<file path="config.mk">
export PLATFORM = ihp-sg13g2
export DESIGN_NAME = lfu_counter_bank
export DESIGN_NICKNAME = d
export VERILOG_FILES = /design/src/rtl/lfu_counter_bank.sv
export SDC_FILE = /design/constraint.sdc
export NUM_CORES = 1
export LEC_CHECK = 0
export BUFFER_PORTS_ARGS = -buffer_cell sg13g2_buf_2
export CORE_MARGIN = 20
export CORE_UTILIZATION = 50
export CTS_CLUSTER_DIAMETER = 80
export CTS_CLUSTER_SIZE = 5
export DETAILED_ROUTE_END_ITERATION = 10
export PLACE_DENSITY = 0.8
export SYNTH_ARGS = -nofsm -noshare
export SYNTH_HDL_FRONTEND = slang
export SYNTH_SLANG_ARGS = --single-unit
</file>
<file path="constraint.sdc">
create_clock -name clk -period 2.1 [get_ports clk]
set_clock_uncertainty 0.2 [all_clocks]
set_input_delay 0.42 -clock clk [delete_from_list [all_inputs] [get_ports clk]]
set_output_delay 0.42 -clock clk [all_outputs]
set_load 0.02 [all_outputs]
</file>
<file path="src/rtl/lfu_counter_bank.sv">
// Per-set, per-way LFU use counters for a 4-way cache. Counters saturate
// on hits and are periodically halved by a full-bank aging sweep.
module lfu_counter_bank #(
    parameter int sizeCounter = 4,
    parameter int NUM_SETS    = 16,
    parameter int setBits     = 4
) (
    input  logic                   clk,
    input  logic                   rst,
    input  logic                   access_valid,
    output logic                   access_ready,
    input  logic [setBits-1:0]     access_set,
    input  logic                   hit,
    input  logic [3:0]             way_sel,
    input  logic                   decay_req,
    input  logic [setBits-1:0]     rd_set,
    output logic [sizeCounter-1:0] count0,
    output logic [sizeCounter-1:0] count1,
    output logic [sizeCounter-1:0] count2,
    output logic [sizeCounter-1:0] count3,
    output logic                   busy,
    output logic                   decay_done,
    output logic                   sel_err
);

    localparam logic [sizeCounter-1:0] CNT_MAX = '1;

    typedef enum logic {IDLE, DECAY} state_t;

    state_t                 state, state_nxt;
    logic [sizeCounter-1:0] cnt [NUM_SETS][4];
    logic [setBits-1:0]     sweep_idx;
    logic                   sat_pending;
    logic                   decay_done_r;
    logic                   sel_err_r;
    logic                   accept;
    logic                   sel_ok;
    logic                   sweep_last;
    logic                   sat_hit;
    logic                   enter_decay;

    function automatic logic [sizeCounter-1:0] sat_inc(input logic [sizeCounter-1:0] v);
        return (v == CNT_MAX) ? v : v + 1'b1;
    endfunction

    function automatic logic onehot4(input logic [3:0] s);
        return (s != 4'd0) && ((s & (s - 4'd1)) == 4'd0);
    endfunction

    assign accept     = access_valid && (state == IDLE);
    assign sel_ok     = onehot4(way_sel);
    assign sweep_last = (sweep_idx == setBits'(NUM_SETS - 1));

    // A hit on an already-saturated counter schedules an aging sweep.
    always_comb begin
        sat_hit = 1'b0;
        for (int w = 0; w < 4; w++) begin
            if (way_sel[w] && (cnt[access_set][w] == CNT_MAX))
                sat_hit = 1'b1;
        end
        sat_hit = sat_hit && accept && hit && sel_ok;
    end

    always_comb begin
        state_nxt   = state;
        enter_decay = 1'b0;
        case (state)
            IDLE: begin
                if (decay_req || sat_pending) begin
                    state_nxt   = DECAY;
                    enter_decay = 1'b1;
                end
            end
            DECAY: begin
                if (sweep_last)
                    state_nxt = IDLE;
            end
            default: state_nxt = IDLE;
        endcase
    end

    always_ff @(posedge clk) begin
        if (rst)
            state <= IDLE;
        else
            state <= state_nxt;
    end

    // Entering a sweep discards sat_pending: the sweep itself ages the
    // counter that saturated.
    always_ff @(posedge clk) begin
        if (rst) begin
            sweep_idx    <= '0;
            sat_pending  <= 1'b0;
            decay_done_r <= 1'b0;
            sel_err_r    <= 1'b0;
        end else begin
            decay_done_r <= (state == DECAY) && sweep_last;
            sel_err_r    <= accept && !sel_ok;
            if (enter_decay) begin
                sat_pending <= 1'b0;
                sweep_idx   <= '0;
            end else begin
                if (sat_hit)
                    sat_pending <= 1'b1;
                if (state == DECAY)
                    sweep_idx <= sweep_idx + 1'b1;
            end
        end
    end

    always_ff @(posedge clk) begin
        if (rst) begin
            for (int s = 0; s < NUM_SETS; s++)
                for (int w = 0; w < 4; w++)
                    cnt[s][w] <= '0;
        end else if (state == DECAY) begin
            for (int w = 0; w < 4; w++)
                cnt[sweep_idx][w] <= cnt[sweep_idx][w] >> 1;
        end else if (accept && sel_ok) begin
            for (int w = 0; w < 4; w++) begin
                if (way_sel[w])
                    cnt[access_set][w] <= hit ? sat_inc(cnt[access_set][w])
                                              : sizeCounter'(1);
            end
        end
    end

    assign count0       = cnt[rd_set][0];
    assign count1       = cnt[rd_set][1];
    assign count2       = cnt[rd_set][2];
    assign count3       = cnt[rd_set][3];
    assign busy         = (state == DECAY);
    assign access_ready = (state == IDLE);
    assign decay_done   = decay_done_r;
    assign sel_err      = sel_err_r;

endmodule

</file>
==> metrics.cfg, run 1 <==
[outcome]
status=finished, final reports clean

[synthesis]
yosys_warnings=1
synth_cell_types=34
syn_inst=1543
ys_ff_latch=268
synth_area_per_cell_um2=21.5
syn-cell-area_um2=33200
ys_seq_area_share_pct=39.5

[finish]
final_layout_size_suffix_gt1_share_pct=15.2
multi_input_area_um2=17900
fin_nets=2076
area_growth_syn_to_layout_pct=21.7
antenna_cells=0
layout_common_cells=mux2_1, dfrbpq_1, tiehi
ff_latch_area_um2=13100
final_common_cell=mux2_1
num-fill-cells=2959

[global_routing]
antenna_found_initial=0
grt_pass1_wl_mm=108
metal4_usage_pct=0.332
grt_usage_pct=10.4
overflow=0
grt_use_metal3_pct=16.4
top_usage_layer=Metal2
grt_max_degree=9
grt_pass1_vias=13800
grtUsagemetal2_pct=26.1

[drt]
wirelength_mm=72.1
ant_nets=0
route.metal4.wl_mm=2.99
wl_per_cell_um=35.0
via_count=13700
drt_iter0_drc=1069
via_per_inst=6.64
drc=0
dr_wl_metal3_mm=31.8
drtPass1Iterations=7
wl_metal2_mm=37.2

[cts]
holdBufCountCts=0
numCtsBuffers=63
path_clk_slew_ps=20
cts.sinks=268
cts_root_buf=buf_8
htreeDepth=3
cts_tree=built
clk-insertion-delay-late_ps=340
clock_path_buffers=3

[sta]
holdWs_ps=112
grt_setup_unrepaired=false
finalCriticalPeriod_ps=2020
post-route-period-util_pct=96.4
max_freq_ghz=0.494
slew_viol_final=0
drv_fanout=0
relSlewSlack_pct=82.6
finalHoldViolCount=0
worst_pin_slew_ps=437
setup_viol=0

[floorplanning]
coreArea_um2=65200
die_area_um2=88700
initial_core_util_pct=51.0
taps=0
die_w_um=298
die_h_um=298
ios=37
rows=67

[power]
ir_drop_uv=5990
totalPowerFinal_mw=13.9
p_per_area_nw_per_um2=343
p_leak_nw=1880

[setup_path]
critPathArrivalTime_ps=2030
reg2reg_depth=10
cp-start-kind=input port
worstPathRequired_ps=2110
critPathCaptureType=register
critical_path_class=input port to register
crit_path_max_fanout=8

[placement]
hpwl_mm=55.0
port_buffers=36
place_congestion=0.501

[min_path]
min_path_cells=3
hold_class=input port to register

[job]
maxCapViolCount=0

==> kinds of logic (layout without fill, tap and decap cells) <==
| group | Yosys count | count (layout) | share of synthesized area (%) |
|---|---|---|---|
| simple gates | 513 | 513 | 13.7 |
| mux | 474 | 474 | 37.4 |
| flops | 268 | 268 | 39.5 |
| buf+inv | 198 | 448 | 6.51 |
| compound gates | 84 | 84 | 2.60 |
| xor+xnor | 5 | 5 | 0.218 |
| other cells | 1 | 268 | 0.0218 |
==> Yosys cell counts <==
library cell  count  area, um^2
nand2b_1         28         254
nor2b_1         265        2400
nand2b_2          1        14.5
buf_16            2        90.7
buf_1            86         624
xor2_1            4        58.1
buf_2            37         336
nor3_1           24         218
or2_1            22         200
nand2_2          17         185
a22oi_1          10         108
a21o_1           11         140
o21ai_1          40         363
nand3_1           7        63.5
tiehi             1        7.26
nand3b_1          1        12.7
and3_1            1        12.7
or4_1             1        14.5
inv_1            18        98.0
buf_8            24         566
xnor2_1           1        14.5
a21oi_1          15         136
nand2_1          70         508
a221oi_1          8         116
nor2_2            3        32.7
dfrbpq_1        268       13100
buf_4            31         450
mux4_1          192        7320
nor4_1           15         163
or3_1             1        12.7
nand4_1           5        54.4
nor2_1           36         261
and2_1           16         145
mux2_1          282        5120
==> registers in the layout (all words and copies together) (netlist names), named ones only <==
name         cells
busy             1
cnt            256
decay_done       1
sat_pending      1
sel_err          1
sweep_idx        4
==> path summary, 6_finish.rpt <==
kind                                 start                       end  slack (ps)
setup / recovery             access_set[0]  cnt[4][10]$_SDFFCE_PN0P_          80
hold / removal                         hit  sat_pending$_SDFFE_PP0P_         110
setup reg to reg           busy$_SDFF_PP0_   cnt[9][1]$_SDFFCE_PN0P_         190
hold reg to reg   sat_pending$_SDFFE_PP0P_  sat_pending$_SDFFE_PP0P_         160
==> what timing repair did <==
item                       4_1_cts  5_1_grt
setup endpoints to repair      129       40
setup buffers                    0        1
gates resized for setup          3        5
pin swaps                        0        1
==> power by group <==
part | switching [mW] | internal (mW)
logic | 0.424 | 0.515
clock network | 1.83 | 4.15
registers | 0.00759 | 6.93
total | 2.26 | 11.6
==> per-layer routing <==
layer | vias up | part of all wire [%]
Metal1 | 6776 | -
Metal2 | 6454 | 52
Metal3 | 439 | 44
Metal4 | 16 | 4.1
Metal5 | - | 0.16
==> stage by stage <==
stage / worst slack, ps / util [%] / instance area, um^2 / setup TNS [ps] / instances
2_1_floorplan: 8.81 / - / 35200 / 0 / 1810
3_3_place_gp: -168 / 57.7 / 37600 / -32620 / 1992
3_5_place_dp: -568 / 57.7 / 37600 / -83870 / 1993
4_1_cts: 42.6 / 62.0 / 40400 / 0 / 2059
5_1_grt: 36.0 / 62.1 / 40400 / 0 / 2060
6_report: 76.1 / 62.1 / 40400 / 0 / 2060
==> worst max-delay path, cell delays in order <==
cell and delay [ps]:
buf_2 120, buf_1 90, or2_1 150, buf_1 110, o21ai_1 160, a21oi_1 110, o21ai_1 180, a221oi_1 120
mux2_1 150, o21ai_1 120, buf_2 170, mux2_1 130
==> area by class of cell <==
class                   instances  share of cell area [%]
repair buffers                364                    11.3
inverters                      18                   0.242
multi-input cells            1076                    44.4
clock inverters                 1                  0.0179
clock buffers                  65                    6.81
flip-flops and latches        268                    32.5
tie cells                     268                    4.81
(Power assumes the default switching activity.)
==> run 2, diff against run 1 <==
--- a/config.mk
+++ b/config.mk
@@ -11,7 +11,7 @@
 export CTS_CLUSTER_DIAMETER = 80
 export CTS_CLUSTER_SIZE = 5
 export DETAILED_ROUTE_END_ITERATION = 10
-export PLACE_DENSITY = 0.8
+export PLACE_DENSITY_LB_ADDON = 0.25
 export SYNTH_ARGS = -nofsm -noshare
 export SYNTH_HDL_FRONTEND = slang
 export SYNTH_SLANG_ARGS = --single-unit
==> metrics.cfg, run 2 (synthesis results as in run 1) <==
[cts]
holdBufCountCts=0  ; unchanged
cts_tree=built
cts.sinks=268  ; unchanged
clock_path_buffers=3  ; unchanged
htreeDepth=3  ; unchanged
path_clk_slew_ps=20  ; about the same
clk-insertion-delay-late_ps=340  ; about the same
cts_root_buf=buf_8
numCtsBuffers=63  ; unchanged

[finish]
final_common_cell=mux2_1
largestRegisters=cnt (256), sweep_idx (4)
largest_reg_flops=256  ; unchanged
fin_nets=2157  ; +3.9%
post-route-util_pct=63.4  ; +1.4 points
top_register=cnt
layout_common_cells=mux2_1, dfrbpq_1, tiehi
area_growth_syn_to_layout_pct=24.4
antenna_cells=0  ; unchanged
final_layout_size_suffix_gt1_share_pct=15.9  ; +0.68 points
num-fill-cells=3034  ; +2.5%

[sta]
slew_viol_final=0  ; unchanged
finalHoldViolCount=0  ; unchanged
max_freq_ghz=0.486  ; -1.7%
relSlewSlack_pct=89.7  ; +7.1 points
worst_pin_slew_ps=259  ; -178 ps
holdWs_ps=122  ; +10.2 ps
post-route-period-util_pct=98.0  ; +1.6 points
setup_viol=0  ; unchanged
drv_fanout=0  ; unchanged
finalCriticalPeriod_ps=2060  ; +34.4 ps

[setup_path]
critical_path_class=input port to output port
critPathArrivalTime_ps=1440  ; -590 ps
worstPathRequired_ps=1480  ; -630 ps
cp-start-kind=input port
crit_path_max_fanout=7  ; -1
critPathCaptureType=output port

[drt]
wirelength_mm=74.2  ; +3.0%
drc=0  ; unchanged
route.metal4.wl_mm=2.36  ; -21%
drtPass1Iterations=4  ; -3
via_per_inst=6.36  ; -4.3%
ant_nets=0  ; unchanged
via_count=13600  ; -0.50%
wl_metal2_mm=37.5  ; +0.86%
dr_wl_metal3_mm=34.3  ; +8.0%
wl_per_cell_um=34.7  ; -0.93%
drt_iter0_drc=758  ; -29%

[floorplanning]
die_w_um=298  ; unchanged
initial_core_util_pct=51.0  ; unchanged
coreArea_um2=65200  ; unchanged
taps=0  ; unchanged
die_area_um2=88700  ; unchanged
ios=37  ; unchanged
die_h_um=298  ; unchanged
rows=67  ; unchanged

[global_routing]
grt_max_degree=9  ; unchanged
grt_usage_pct=10.8  ; +0.33 points
grt_pass1_wl_mm=110  ; +2.1%
overflow=0  ; unchanged
antenna_found_initial=0  ; unchanged
grt_pass1_vias=14300  ; +3.3%

[job]
maxCapViolCount=0  ; unchanged

[min_path]
hold_class=input port to register

[outcome]
status=finished, final reports clean

[power]
p_per_area_nw_per_um2=336  ; -1.9%
ir_drop_uv=8960  ; +50%
p_leak_nw=1810  ; -3.6%

[placement]
place_congestion=0.489  ; -2.4%
port_buffers=36  ; unchanged
hpwl_mm=56.2  ; +2.2%

-- run 2: changes by cell type in the layout (fill, tap and decap cells not counted), moves of 2 or more --
cell     change
buf_1       +57
a21oi_1      -2
a21oi_2      +2
buf_4        +4
buf_2        +4
buf_8       +17
-- run 2: layer usage --
layer	GRT usage, %	part of all wire (%)
Metal5	0	0.032
Metal2	25.4	51
Metal4	0.327	3.2
Metal3	18.1	46
-- run 2: path summary, 6_finish.rpt --
check,slack [ps],start,cells after the start,end
setup / recovery,40,rd_set[2],6,count1[2]
hold / removal,120,hit,3,sat_pending$_SDFFE_PP0P_
setup reg to reg,220,busy$_SDFF_PP0_,10,cnt[9][0]$_SDFFCE_PN0P_
hold reg to reg,150,sat_pending$_SDFFE_PP0P_,2,sat_pending$_SDFFE_PP0P_
-- run 2: layout make-up --
| class | instances | area (um^2) | share of cell area (%) |
|---|---|---|---|
| tie cells | 268 | 1950 | 4.71 |
| multi-input cells | 1076 | 18000 | 43.4 |
| clock buffers | 65 | 2750 | 6.66 |
| clock inverters | 1 | 7.26 | 0.0176 |
| flip-flops and latches | 268 | 13100 | 31.8 |
| repair buffers | 445 | 5430 | 13.1 |
| inverters | 18 | 98.0 | 0.237 |
-- run 2: timing repair --
item,4_1_cts,5_1_grt
cloned,0,0
resized for setup,2,8
setup buffers,0,2
endpoints found under the setup margin,111,74
pin swaps,1,6
-- run 2: worst max-delay path, stage by stage --
cell	delay [ps]
buf_2	140
buf_8	140
buf_1	130
mux4_1	250
mux4_1	230
buf_2	120
-- run 2: through the flow --
stage	TNS (ps)	instances	setup slack [ps]	area [um^2]	power (mW)
6_report	0	2141	41.7	41300	13.9
5_1_grt	-120	2141	-25.5	41300	14.2
4_1_cts	0	2139	32.5	41300	13.9
3_5_place_dp	-76240	2073	-526	38500	7.94
3_3_place_gp	-39130	2072	-299	38500	7.93
2_1_floorplan	0	1810	8.81	35200	7.68
-- run 2: power breakdown --
part / switching, mW / internal (mW) / total, mW
Sequential: 0.00587 / 6.93 / 6.94
Clock: 1.84 / 4.15 / 6.00
Combinational: 0.434 / 0.534 / 0.969
==> run 3, diff against run 2 <==
--- a/config.mk
+++ b/config.mk
@@ -7,7 +7,8 @@
 export LEC_CHECK = 0
 export BUFFER_PORTS_ARGS = -buffer_cell sg13g2_buf_2
 export CORE_MARGIN = 20
-export CORE_UTILIZATION = 50
+export CORE_UTILIZATION = 58
+export CTS_BUF_LIST = sg13g2_buf_4 sg13g2_buf_8
 export CTS_CLUSTER_DIAMETER = 80
 export CTS_CLUSTER_SIZE = 5
 export DETAILED_ROUTE_END_ITERATION = 10
==> constraint.sdc (replaced) <==
create_clock -name clk -period 2.1 [get_ports clk]
set_clock_uncertainty 0.2 [all_clocks]
set_input_delay 0.63 -clock clk [delete_from_list [all_inputs] [get_ports clk]]
set_output_delay 0.63 -clock clk [all_outputs]
set_load 0.02 [all_outputs]
==> metrics.cfg, run 3 (synthesis results as in run 1) <==
[drt]
drtPass1Iterations=4  ; unchanged
wirelength_mm=74.4  ; +0.31%
drc=0  ; unchanged
via_per_inst=6.59  ; +3.7%
wl_per_cell_um=34.8  ; +0.31%
drt_iter0_drc=967  ; +28%
ant_nets=0  ; unchanged
via_count=14100  ; +3.7%

[sta]
setup_viol=233  ; +233
layout_setup_ws_ps=-187  ; -229 ps
drv_fanout=0  ; unchanged
holdWs_ps=142  ; +19.7 ps
post-route-period-util_pct=109  ; +11 points
finalHoldViolCount=0  ; unchanged
max_freq_ghz=0.437  ; -10%
worst_pin_slew_ps=326  ; +67.0 ps
finalCriticalPeriod_ps=2290  ; +229 ps
grt_setup_unrepaired=true
slew_viol_final=0  ; unchanged
relSlewSlack_pct=87.0  ; -2.7 points

[global_routing]
top_usage_layer=Metal2
overflow=0  ; unchanged
grt_use_metal3_pct=18.4  ; +0.34 points
grt_pass1_vias=14400  ; +0.99%
antenna_found_initial=0  ; unchanged
grt_max_degree=9  ; unchanged
metal4_usage_pct=0.680  ; +0.35 points
grt_usage_pct=12.0  ; +1.3 points
grtUsagemetal2_pct=30.3  ; +4.9 points
grt_pass1_wl_mm=109  ; -1.2%

[floorplanning]
initial_core_util_pct=59.3  ; +8.3 points
ios=37  ; unchanged
die_area_um2=78000  ; -12%
die_h_um=279  ; -6.2%
rows=62  ; -7.5%
die_w_um=279  ; -6.2%
taps=0  ; unchanged
coreArea_um2=56000  ; -14%

[placement]
port_buffers=36  ; unchanged
hpwl_mm=55.6  ; -1.0%
place_congestion=0.488  ; -0.29%

[finish]
final_layout_size_suffix_gt1_share_pct=20.7  ; +4.8 points
antenna_cells=0  ; unchanged
largestRegisters=cnt (256), sweep_idx (4)
layout_common_cells=mux2_1, dfrbpq_1, tiehi
final_common_cell=mux2_1
top_register=cnt
area_growth_syn_to_layout_pct=25.3
fin_nets=2157  ; unchanged
largest_reg_flops=256  ; unchanged
post-route-util_pct=74.3  ; +11 points

[cts]
htreeDepth=3  ; unchanged
clock_path_buffers=3  ; unchanged
cts.sinks=268  ; unchanged
clk-insertion-delay-late_ps=310  ; -30 ps
path_clk_slew_ps=30  ; about the same
cts_tree=built
cts_root_buf=buf_8
numCtsBuffers=63  ; unchanged

[setup_path]
worstPathRequired_ps=1270  ; -210 ps
endpoint=count2[2]
cp-startpoint=rd_set[2]
rrSetupSlack_ps=210  ; about the same
r2r-end=cnt[7][10]$_SDFFCE_PN0P_
critical_path_class=input port to output port
critPathArrivalTime_ps=1460  ; +20 ps
crit_path_max_fanout=7  ; unchanged
cp-start-kind=input port
r2r_start=cnt[1][9]$_SDFFCE_PN0P_
critPathCaptureType=output port
reg2reg_depth=9  ; -1

[power]
ir_drop_uv=5160  ; -42%
totalPowerFinal_mw=11.8  ; -15%
p_per_area_nw_per_um2=284  ; -16%
p_leak_nw=1240  ; -31%

[job]
maxCapViolCount=0  ; unchanged

[outcome]
violations=negative setup slack
status=complete, but fails checks

[min_path]
hold_class=register to register

## run 3: changes by cell type in the layout (fill, tap and decap cells not counted), moves of 7 or more
cell     before  now
nor4_1       15    7
buf_2       100   86
nor2_2        3   12
nor4_2        0    8
a21oi_1      12    5
nor2_1       36   27
a21oi_2       3   10
buf_16       60   33
nand2_1      70   28
buf_8        99  161
buf_1       196  176
nand2_2      17   59
## run 3: stage by stage
stage / cells / cell area [um^2] / TNS (ps) / setup slack (ps)
floorplan: 1810 / 36600 / -11740 / -156
finish: 2141 / 41600 / -11800 / -187
global placement: 2031 / 38400 / -91020 / -419
global route: 2141 / 41600 / -21880 / -205
CTS: 2111 / 40600 / -2800 / -173
detailed placement: 2031 / 38400 / -99090 / -471
## run 3: how the worst min path moves through the flow
stage                     slack, ps                       end                startpoint  depth (start not counted)
after floorplan                 110  sat_pending$_SDFFE_PP0P_  sat_pending$_SDFFE_PP0P_                          2
after global placement          130  sat_pending$_SDFFE_PP0P_  sat_pending$_SDFFE_PP0P_                          2
after detailed placement        140  sat_pending$_SDFFE_PP0P_  sat_pending$_SDFFE_PP0P_                          2
after CTS                       150  sat_pending$_SDFFE_PP0P_  sat_pending$_SDFFE_PP0P_                          2
after global routing            160  sat_pending$_SDFFE_PP0P_  sat_pending$_SDFFE_PP0P_                          2
final                           140  sat_pending$_SDFFE_PP0P_  sat_pending$_SDFFE_PP0P_                          2
## run 3: report_power, final
part           internal (mW)  switching [mW]
Combinational          0.642           0.467
Sequential              6.92         0.00837
Clock                   2.27            1.52
## run 3: final cells by class
| cell class | instances | area [um^2] |
|---|---|---|
| Clock buffer | 65 | 1530 |
| Clock inverter | 1 | 7.26 |
| Fill cell | 2227 | 14400 |
| Inverter | 18 | 99.8 |
| Multi-Input combinational cell | 1076 | 18300 |
| Sequential cell | 268 | 13100 |
| Tie cell | 268 | 1950 |
| Timing Repair Buffer | 445 | 6600 |
## run 3: critical path, stage by stage
cell and delay, ps:
buf_16 70, buf_16 80, buf_16 80, mux4_1 270
mux4_1 220, buf_2 110
## run 3: per-layer routing
layer   wire length [um]  vias up
Metal5               126        -
Metal3             31100      533
Metal4              3840       17
Metal1                 -     6922
Metal2             39400     6645
## run 3: repair_timing
action                     CTS  global route
setup buffers               14            35
pin swaps                    8            60
setup endpoints to repair  229           258
gates resized for setup     49            88
hold buffers                 0             0
